--- src/rtl/axi_lite_param_slave.sv ---
// AXI4-Lite register slave: NUM_REGS registers with per-register read-only mask,
// decoupled AW/W capture buffers and a single outstanding B and R response.

module axi_lite_param_reg #(
  parameter int                    DATA_WIDTH = 32,
  parameter logic [DATA_WIDTH-1:0] RESET_VAL  = '0
) (
  input  logic                    clk,
  input  logic                    rst_n,
  input  logic                    we,
  input  logic [DATA_WIDTH-1:0]   wdata,
  input  logic [DATA_WIDTH/8-1:0] wstrb,
  output logic [DATA_WIDTH-1:0]   q
);
  localparam int NB = DATA_WIDTH / 8;

  logic [DATA_WIDTH-1:0] q_q, q_d;

  always_comb begin
    q_d = q_q;
    for (int b = 0; b < NB; b++)
      if (we && wstrb[b]) q_d[b*8 +: 8] = wdata[b*8 +: 8];
  end

  always_ff @(posedge clk) begin
    if (!rst_n) q_q <= RESET_VAL;
    else        q_q <= q_d;
  end

  assign q = q_q;
endmodule

module axi_lite_param_slave #(
  parameter int                    ADDR_WIDTH = 6,
  parameter int                    DATA_WIDTH = 32,
  parameter int                    NUM_REGS   = 8,
  parameter logic [NUM_REGS-1:0]   RO_MASK    = NUM_REGS'('h80),
  parameter logic [DATA_WIDTH-1:0] RESET_VAL  = '0
) (
  input  logic                    ACLK,
  input  logic                    ARESETn,
  input  logic [ADDR_WIDTH-1:0]   AWADDR,
  input  logic                    AWVALID,
  output logic                    AWREADY,
  input  logic [DATA_WIDTH-1:0]   WDATA,
  input  logic [DATA_WIDTH/8-1:0] WSTRB,
  input  logic                    WVALID,
  output logic                    WREADY,
  output logic [1:0]              BRESP,
  output logic                    BVALID,
  input  logic                    BREADY,
  input  logic [ADDR_WIDTH-1:0]   ARADDR,
  input  logic                    ARVALID,
  output logic                    ARREADY,
  output logic [DATA_WIDTH-1:0]   RDATA,
  output logic [1:0]              RRESP,
  output logic                    RVALID,
  input  logic                    RREADY
);
  localparam int STRB_W = DATA_WIDTH / 8;
  localparam int OFFS   = $clog2(STRB_W);
  localparam int IDX_W  = $clog2(NUM_REGS);

  localparam logic [1:0] RESP_OKAY   = 2'b00;
  localparam logic [1:0] RESP_SLVERR = 2'b10;
  localparam logic [1:0] RESP_DECERR = 2'b11;

  typedef struct packed {
    logic [ADDR_WIDTH-1:0] addr;
  } aw_req_t;

  typedef struct packed {
    logic [DATA_WIDTH-1:0] data;
    logic [STRB_W-1:0]     strb;
  } w_req_t;

  typedef struct packed {
    logic [1:0]            resp;
    logic [DATA_WIDTH-1:0] data;
  } r_rsp_t;

  aw_req_t aw_q, aw_d;
  w_req_t  w_q, w_d;
  r_rsp_t  r_q, r_d;
  logic    aw_full_q, aw_full_d, w_full_q, w_full_d;
  logic    awready_q, awready_d, wready_q, wready_d;
  logic    bvalid_q, bvalid_d;
  logic    [1:0] bresp_q, bresp_d;
  logic    arready_q, arready_d, rvalid_q, rvalid_d;

  logic [NUM_REGS-1:0][DATA_WIDTH-1:0] regs;
  logic [NUM_REGS-1:0]                 reg_we;

  logic [31:0]      wr_idx, rd_idx;
  logic [IDX_W-1:0] wr_sel, rd_sel;
  logic [1:0]       wr_resp;
  logic             aw_hs, w_hs, b_hs, ar_hs, r_hs, commit;

  assign aw_hs  = awready_q && AWVALID;
  assign w_hs   = wready_q  && WVALID;
  assign b_hs   = bvalid_q  && BREADY;
  assign ar_hs  = arready_q && ARVALID;
  assign r_hs   = rvalid_q  && RREADY;
  // A pending B response blocks the next commit; the buffers may still fill.
  assign commit = aw_full_q && w_full_q && !bvalid_q;

  // Low offset bits are dropped, so unaligned addresses hit the enclosing word.
  assign wr_idx = 32'(aw_q.addr >> OFFS);
  assign rd_idx = 32'(ARADDR >> OFFS);
  assign wr_sel = wr_idx[IDX_W-1:0];
  assign rd_sel = rd_idx[IDX_W-1:0];

  always_comb begin
    wr_resp = RESP_OKAY;
    if (wr_idx >= NUM_REGS)  wr_resp = RESP_DECERR;
    else if (RO_MASK[wr_sel]) wr_resp = RESP_SLVERR;
  end

  always_comb begin
    reg_we = '0;
    if (commit && wr_resp == RESP_OKAY) reg_we[wr_sel] = 1'b1;
  end

  for (genvar g = 0; g < NUM_REGS; g++) begin : g_reg
    axi_lite_param_reg #(
      .DATA_WIDTH (DATA_WIDTH),
      .RESET_VAL  (RESET_VAL)
    ) u_reg (
      .clk   (ACLK),
      .rst_n (ARESETn),
      .we    (reg_we[g]),
      .wdata (w_q.data),
      .wstrb (w_q.strb),
      .q     (regs[g])
    );
  end

  always_comb begin
    aw_d      = aw_q;
    aw_full_d = aw_full_q;
    w_d       = w_q;
    w_full_d  = w_full_q;
    bvalid_d  = bvalid_q;
    bresp_d   = bresp_q;
    rvalid_d  = rvalid_q;
    r_d       = r_q;

    if (commit) begin
      aw_full_d = 1'b0;
      w_full_d  = 1'b0;
      bvalid_d  = 1'b1;
      bresp_d   = wr_resp;
    end else if (b_hs) begin
      bvalid_d  = 1'b0;
    end

    if (aw_hs) begin
      aw_full_d = 1'b1;
      aw_d.addr = AWADDR;
    end
    if (w_hs) begin
      w_full_d  = 1'b1;
      w_d.data  = WDATA;
      w_d.strb  = WSTRB;
    end

    // Reads sample the register outputs before any same-edge commit lands.
    if (ar_hs) begin
      rvalid_d = 1'b1;
      if (rd_idx >= NUM_REGS) begin
        r_d.resp = RESP_DECERR;
        r_d.data = '0;
      end else begin
        r_d.resp = RESP_OKAY;
        r_d.data = regs[rd_sel];
      end
    end else if (r_hs) begin
      rvalid_d = 1'b0;
    end

    awready_d = !aw_full_d;
    wready_d  = !w_full_d;
    arready_d = !rvalid_d;
  end

  always_ff @(posedge ACLK) begin
    if (!ARESETn) begin
      aw_q      <= '0;
      aw_full_q <= 1'b0;
      w_q       <= '0;
      w_full_q  <= 1'b0;
      awready_q <= 1'b0;
      wready_q  <= 1'b0;
      bvalid_q  <= 1'b0;
      bresp_q   <= RESP_OKAY;
      arready_q <= 1'b0;
      rvalid_q  <= 1'b0;
      r_q       <= '0;
    end else begin
      aw_q      <= aw_d;
      aw_full_q <= aw_full_d;
      w_q       <= w_d;
      w_full_q  <= w_full_d;
      awready_q <= awready_d;
      wready_q  <= wready_d;
      bvalid_q  <= bvalid_d;
      bresp_q   <= bresp_d;
      arready_q <= arready_d;
      rvalid_q  <= rvalid_d;
      r_q       <= r_d;
    end
  end

  assign AWREADY = awready_q;
  assign WREADY  = wready_q;
  assign BVALID  = bvalid_q;
  assign BRESP   = bresp_q;
  assign ARREADY = arready_q;
  assign RVALID  = rvalid_q;
  assign RDATA   = r_q.data;
  assign RRESP   = r_q.resp;
endmodule

--- config.mk ---
export PLATFORM = ihp-sg13g2
export DESIGN_NAME = axi_lite_param_slave
export DESIGN_NICKNAME = d
export VERILOG_FILES = /design/src/rtl/axi_lite_param_slave.sv
export SDC_FILE = /design/constraint.sdc
export NUM_CORES = 1
export LEC_CHECK = 0
export BUFFER_PORTS_ARGS = -buffer_cell sg13g2_buf_2
export CORE_ASPECT_RATIO = 1.2
export CORE_MARGIN = 24
export CORE_UTILIZATION = 57
export DETAILED_ROUTE_END_ITERATION = 12
export PLACE_DENSITY = 0.76
export SLEW_MARGIN = 20
export SYNTH_ARGS = -nofsm -noshare
export SYNTH_HDL_FRONTEND = slang
export SYNTH_SLANG_ARGS = --single-unit
--- constraint.sdc ---
create_clock -name ACLK -period 1.75 [get_ports ACLK]
set_input_delay 0.525 -clock ACLK [delete_from_list [all_inputs] [get_ports ACLK]]
set_output_delay 0.525 -clock ACLK [all_outputs]
set_load 0.01 [all_outputs]
==> impl_summary.md, run 1 <==
Worst setup path
The data required time of the worst path is about 2.0 ns. The critical path in this run is classified as reg2reg. The nature of the critical path endpoint is a register. The maximum fanout along the worst path is 8. The endpoint arrival time on the critical path is ~1.8 ns. STA classifies the critical path startpoint as a register.

STA
The clock skew after layout is around 0.006 ns. Setup repair after global routing left no endpoint under its margin. The final-report max-slew violation count is 0.

The number of max-fanout violations in the final report is 0. The total count of hold-check failures in the final report is 0. The worst relative slew slack is 0.819. The portion of the clock cycle consumed by the worst path in the final layout is 0.915.

For the pin with the worst max-slew slack, the measured transition is ~0.45 ns. The post-layout minimum cycle time is roughly 1.6 ns. The highest achievable clock rate is about 620 MHz. Once routing completed, OpenROAD measured the worst setup slack at 0.148 ns. Setup violations remaining at the end of the flow were counted as 0.

Placement
Input and output buffers added on the ports amount to 91. The post-placement cell area is between 0.03 and 0.04 mm^2. The post-place setup slack is -0.108 ns. The sum of net half-perimeters after detailed placement is about 48 mm. Routability-driven placement finished with a final weighted congestion of ~0.50.

Yosys
Among all flip-flop cells after synthesis, the most frequent one is dfrbpq_1. The register bit count reported by yosys is about 340. Counting distinct cell types in the post-synthesis netlist gives 27. A synthesized cell averages 17.8 um^2. Counting instances in the post-synthesis netlist gives the leading cell types as nand2b_1 (363), dfrbpq_1 (339), nand2_1 (333). The largest area contributor in the synthesized netlist is dfrbpq_1. The post-synthesis cell area is about 0.032 mm^2. For this run, the number of Yosys warnings is 1. The synthesized netlist cell count is 1827. The proportion of netlist area held by the largest area contributor is 0.511. The most used standard cell by instance count after synthesis is nand2b_1. By area the synthesized netlist is led by dfrbpq_1 (51%), nand2b_1 (10%), a21oi_2 (8.0%).

For this run, the register share of the synthesized area comes to 0.511.

Route
Dividing the detail-routed wire length by the instance count gives around 26 um. The routed design uses ~2.4 mm of Metal4 wire. The wire length the detailed router placed on Metal2 is 34.7 mm. The DRC violation total after the first TritonRoute iteration is between 700 and 800. Before antenna repair, the detailed router went through 5 iterations. The detail route stage leaves a number of antenna-violating nets equal to 0.

The Metal3 layer wire length in the routed design is 25.5 mm. The detailed-route DRC error count is 0. Wires add up to 62.6 mm. Summing over every cut layer, the via total after detailed routing is 14060. The routed via count divided by cell count is about 5.7.

Pwr
IR analysis of the VDD net gives a maximum drop of between 20000 and 30000 uV. The leakage power figure is between 1 and 1.5 uW. The ratio of total power to cell area is about 470 mW/mm^2. The completed layout was analyzed and its total power is about 18000 uW.

Die
For this design the top-level I/O count stands at between 90 and 100. The floorplan step set the die width to between 200 and 300 um. The core region is between 0.05 and 0.06 mm^2. The full die area is just over 0.08 mm^2. The height of the die is between 300 and 400 um. The initial core utilization is 0.581.

The floorplan has approximately 70 rows. Across the placement rows, the number of tap cells is 0.

Clock network
Gates resized during post-CTS repair numbered 0. The H-tree generated during clock tree synthesis spans 3 levels. The clock slew at the register clock pins of the worst setup and hold paths is around 0.03 ns. The clock tree from TritonCTS is built. The later pin in the worst-skew pair is clocked with a latency of 0.33 ns.

In this run the deepest clock path goes through 3 buffers. The number of hold buffers added after CTS was 0. Clock tree synthesis selected as its root buffer the cell buf_8. Clock tree synthesis inserted a total of 52 buffers. The post-CTS repair timing setup buffer count is 0. The clock net in this run drives a total of 339 sinks.

GRT
The total congestion overflow is 0. The overall routing resource usage is 0.101. The first-pass GRT wire length is approximately 98 mm.

The via count of the first global-routing pass is about 14000. The maximum number of pins on one net before global-route repair is 9. The initial antenna violation count is 0.

Run
The tool flagged a number of max-cap violations equal to 0.

Finish
The layout net count is approximately 2500. The area growth from synthesis to layout is 19.9%. The number of antenna diodes in the final layout is 0.

The final design area excluding fillers is 0.0389 mm^2. The final cell utilization of the core is 0.697. The fraction of final layout cells sized beyond drive strength 1 is 0.208.

Outcome
The flow ran to the end, and the final reports show no timing, DRC or antenna violations.

Worst hold path
In this run the worst hold path is classified as reg2reg.
[path summary, 6_finish.rpt]
path	depth (start not counted)	end	start	slack [ns]
worst min-delay path	2	RDATA[26]	RDATA[26]	0.29
worst min register to register	2	RDATA[26]	RDATA[26]	0.29
worst max register to register	6	g_reg[3].u_reg.q[15]	aw_q[5]	0.15
worst max-delay path	6	g_reg[3].u_reg.q[15]	aw_q[5]	0.15
[cell usage in the layout, fill, tap and decap left out, drive strengths merged]
| cell type | synthesis | layout |
|---|---|---|
| a21oi | 331 | 331 |
| a22oi | 2 | 2 |
| and2 | 4 | 4 |
| and3 | 1 | 1 |
| buf | 173 | 459 |
| dfrbpq | 339 | 339 |
| inv | 1 | 1 |
| mux2 | 1 | 1 |
| mux4 | 32 | 32 |
| nand2 | 398 | 398 |
| nand2b | 363 | 363 |
| nand3 | 105 | 105 |
| nand3b | 1 | 1 |
| nand4 | 32 | 32 |
| nor2 | 4 | 4 |
| nor2b | 2 | 2 |
| nor3 | 2 | 2 |
| nor4 | 32 | 32 |
| o21ai | 1 | 1 |
| or2 | 2 | 2 |
| tiehi | 1 | 339 |
[where the power goes]
part / switching (uW) / total (uW) / internal, uW
Sequential: 32.6 / 10600 / 10600
Combinational: 524 / 821 / 297
Clock: 2300 / 6730 / 4420
[final cells by class]
cell class,instances,area [um^2]
Tie cell,339,2460
Inverter,1,5.44
Fill cell,2542,17000
Clock buffer,58,2430
Sequential cell,339,16600
Timing Repair Buffer,401,3620
Multi-Input combinational cell,1313,13800
[per-stage QoR]
step,hold WS (ns),TNS (ns),std cells
floorplan,0.278,0,2165
global placement,0.281,0,2391
detailed placement,0.286,-0.209,2393
CTS,0.294,0,2451
global route,0.306,0,2451
finish,0.290,0,2451
[critical path, cell delays in order (launching register included)]
cell,delay (ns)
dfrbpq_1,0.22
nand2b_1,0.32
buf_1,0.20
nor4_2,0.33
buf_2,0.23
nand2b_1,0.12
a21oi_2,0.06
[per-layer routing]
layer	global-route usage	share of wire	vias up
Metal1	-	-	7333
Metal2	0.265	0.55	6430
Metal3	0.147	0.41	293
Metal4	0.00396	0.039	4
Metal5	0	0.00019	-
[flip-flops by register name (all words and copies together) (netlist names), named ones only]
name,flops
RDATA,32
AWREADY,1
w_full_q,1
aw_full_q,1
RVALID,1
WREADY,1
g.u_reg.q,256
ARREADY,1
aw_q,4
BVALID,1
BRESP,2
RRESP,1
w_q,36
[kinds of logic after synthesis]
group           count (synthesis)  synth area share
other cells                     1          0.000223
simple gates                  946             0.264
flops                         339             0.511
mux                            33            0.0381
buf+inv                       174            0.0634
compound gates                334             0.123
(Power assumes the default switching activity.)
==> run 2, diff against run 1 <==
- CELL_PAD_IN_SITES_DETAIL_PLACEMENT: default -> 0
- CELL_PAD_IN_SITES_GLOBAL_PLACEMENT: default -> 2
- CORE_UTILIZATION: 57 -> 43
- PLACE_DENSITY: 0.76 -> 0.81
==> run 2 against run 1 <==
  * Via count is 4.2% lower
  * Total power up 2.9%
  * Fmax is 1.7% higher
  * Clock power grew 7.4%
  * Critical path depth is 2 higher
  * Hold slack lost 0.0047 ns
  * Final cell count decreased by 0.82%
  * Sequential power barely moved
  * Setup slack improved by 0.027 ns
  * Critical path type unchanged
  * Die area up 27%
  * Largest cell class unchanged
==> impl_summary.md, run 2 (synthesis gave the netlist of run 1 again) <==
Worst setup path
The path type of the worst setup path is reg2reg. At the worst endpoint, the arrival time is 1.72 ns. STA classifies the critical path endpoint as a register. The maximum fanout along the worst path is 8. STA puts the critical path data required time at roughly 1.9 ns. The startpoint class of the critical path is a register.

Route
Summing over every cut layer, the via total after detailed routing is between 10000 and 15000. The count of antenna-violating nets left after detailed routing is 0. For this run, the detailed router's first-pass iteration total came to 4. The detailed-route DRC error count is 0. The post-detailed-route wirelength per cell is approximately 27 um. The routed via count divided by cell count is 5.54.

After detailed routing, the total wire length is between 60 and 70 mm. The DRC violation total after the first TritonRoute iteration is roughly 500.

STA
Setup violations remaining at the end of the flow were counted as 0. The post-layout minimum cycle time is ~1.6 ns. The final-report max-slew violation count is 0. The worst pin sits at a relative slew slack of 0.821. Final hold analysis gives a worst-case slack of between 0.2 and 0.3 ns.

At the pin with the least slew margin, the transition time is about 0.45 ns. The total count of hold-check failures in the final report is 0. The total negative slack for setup checks is 0 ns. Across the routed clock network, the largest skew measured is around 0.0050 ns. For this run, the top clock speed supported by timing is between 600 and 700 MHz. In the finished design, the share of the clock period the worst path needs comes to 0.900.

Setup repair after global routing left no endpoint under its margin. The number of max-fanout violations in the final report was 0.

Pwr
In this run the static leakage power is 2.38 uW. The largest vdd supply drop is roughly 12000 uV. The ratio of total power to cell area is 478 mW/mm^2. Summed over all nets, the switching power comes to between 2000 and 3000 uW. The internal power of the cells totals 15700 uW. The relative contribution of the clock network to total power is 0.387. The share of total power dissipated in sequential elements is 0.568.

Of the total power, the share spent switching nets is 0.159. The power share of the combinational group is 0.045.

Finish
The area taken by multi-input logic gates is 0.0138 mm^2. The filler cell count in the final layout is 4140. Relative to the synthesized area, the layout overhead comes to 20.4%. In the final layout, the share of cells above drive strength 1 is 0.212.

The register with the most flip-flops in the layout has 256 of them. The most common library cell in the layout ignoring fill and taps is nand2b_1. The final layout contains between 2000 and 2500 nets. The footprint of the flip-flops and latches is around 0.017 mm^2. In the layout the commonest cells are nand2b_1 (363), dfrbpq_1 (339), tiehi (339). The repair_antennas step left the layout with diodes totalling 0.

Die
For this configuration, the core starts out at a cell density of 0.440. The floorplan has just under 80 rows. Measured along the x axis, the die boundary spans roughly 300 um. The full die area is 0.104 mm^2. The height of the die is 349 um. During tapcell insertion the tool placed 0 well taps.

The floorplan step defined a core boundary enclosing ~0.074 mm^2. For this design the top-level I/O count stands at 96.

Placement
The number of buffers added on ports is a little over 90. The sum of net half-perimeters after detailed placement is between 40 and 50 mm. The placer congestion estimate is roughly 0.48.

GRT
The overall routing resource usage is 0.0815. The initial antenna violation count is 1. Entering global routing, the biggest net connects 9 pins. The total congestion overflow is 0. The via count of the first global-routing pass is about 14000. The first-pass GRT wire length is 99.8 mm.

Clock network
The post-cts repair resize count is 0. TritonCTS built the clock tree. After clock tree synthesis, the setup repair step added 0 buffers. The deepest clock path buffer count is 3. The clock root buffer is buf_16. The total of hold buffers inserted after clock tree synthesis is 0.

Clock tree synthesis found a total of 339 sinks. In this run, CTS created clock tree buffers numbering 52. The clock network latency to the later pin of the worst-skew pair is 0.28 ns. The depth of the CTS H-tree is 3. After clock tree synthesis, the clock-pin slew on the worst setup and hold paths is approximately 0.020 ns.

Worst hold path
The worst hold path belongs to the class reg2reg.

Outcome
The run finished with clean final reports.

Run
Max-cap violations in this run came to 0.
## run 2: path summary, 6_finish.rpt
check	end	slack, ns	start	depth (start not counted)
max	g_reg[5].u_reg.q[11]	0.18	BVALID	8
min	RDATA[31]	0.28	RDATA[31]	2
max reg2reg	g_reg[5].u_reg.q[11]	0.18	BVALID	8
min reg2reg	RDATA[31]	0.28	RDATA[31]	2
## run 2: power by group through the flow
stage          Combinational (uW)  Sequential (uW)  Clock [uW]
4_1_cts                       836            10600        7340
3_5_place_dp                  835            10700           0
5_1_grt                       928            10600        7620
3_3_place_gp                  829            10700           0
2_1_floorplan                 536            10700           0
6_report                      835            10600        7230
## run 2: final cells by class
cell class                      instances  share of cell area
Inverter                                1            0.000139
Multi-Input combinational cell       1313               0.353
Tie cell                              339              0.0629
Timing Repair Buffer                  381              0.0918
Sequential cell                       339               0.425
Clock buffer                           58              0.0673
## run 2: critical path, stage by stage (launching register included)
cell and delay (ns):
dfrbpq_1 0.19, nand3b_1 0.10, buf_2 0.15, buf_1 0.20
nor4_2 0.25, buf_1 0.15, buf_1 0.22, nand2b_1 0.14
a21oi_2 0.05
## run 2: layer usage
| layer | vias up | wire [um] | GRT usage |
|---|---|---|---|
| Metal5 | - | 0 | 0 |
| Metal4 | 0 | 675 | 0.0000817 |
| Metal3 | 118 | 27500 | 0.127 |
| Metal2 | 6082 | 36700 | 0.206 |
| Metal1 | 7273 | - | - |
## run 2: stage by stage
stage               setup WS, ns  area [um^2]  utilization  power (uW)  instances
floorplan                  0.310        34900            -       11200       2165
detailed placement         0.111        36500        0.494       11500       2373
global placement           0.122        36500        0.494       11500       2373
finish                     0.176        39100        0.529       18700       2431
CTS                        0.136        39100        0.529       18800       2431
global route              0.0362        39100        0.529       19200       2431
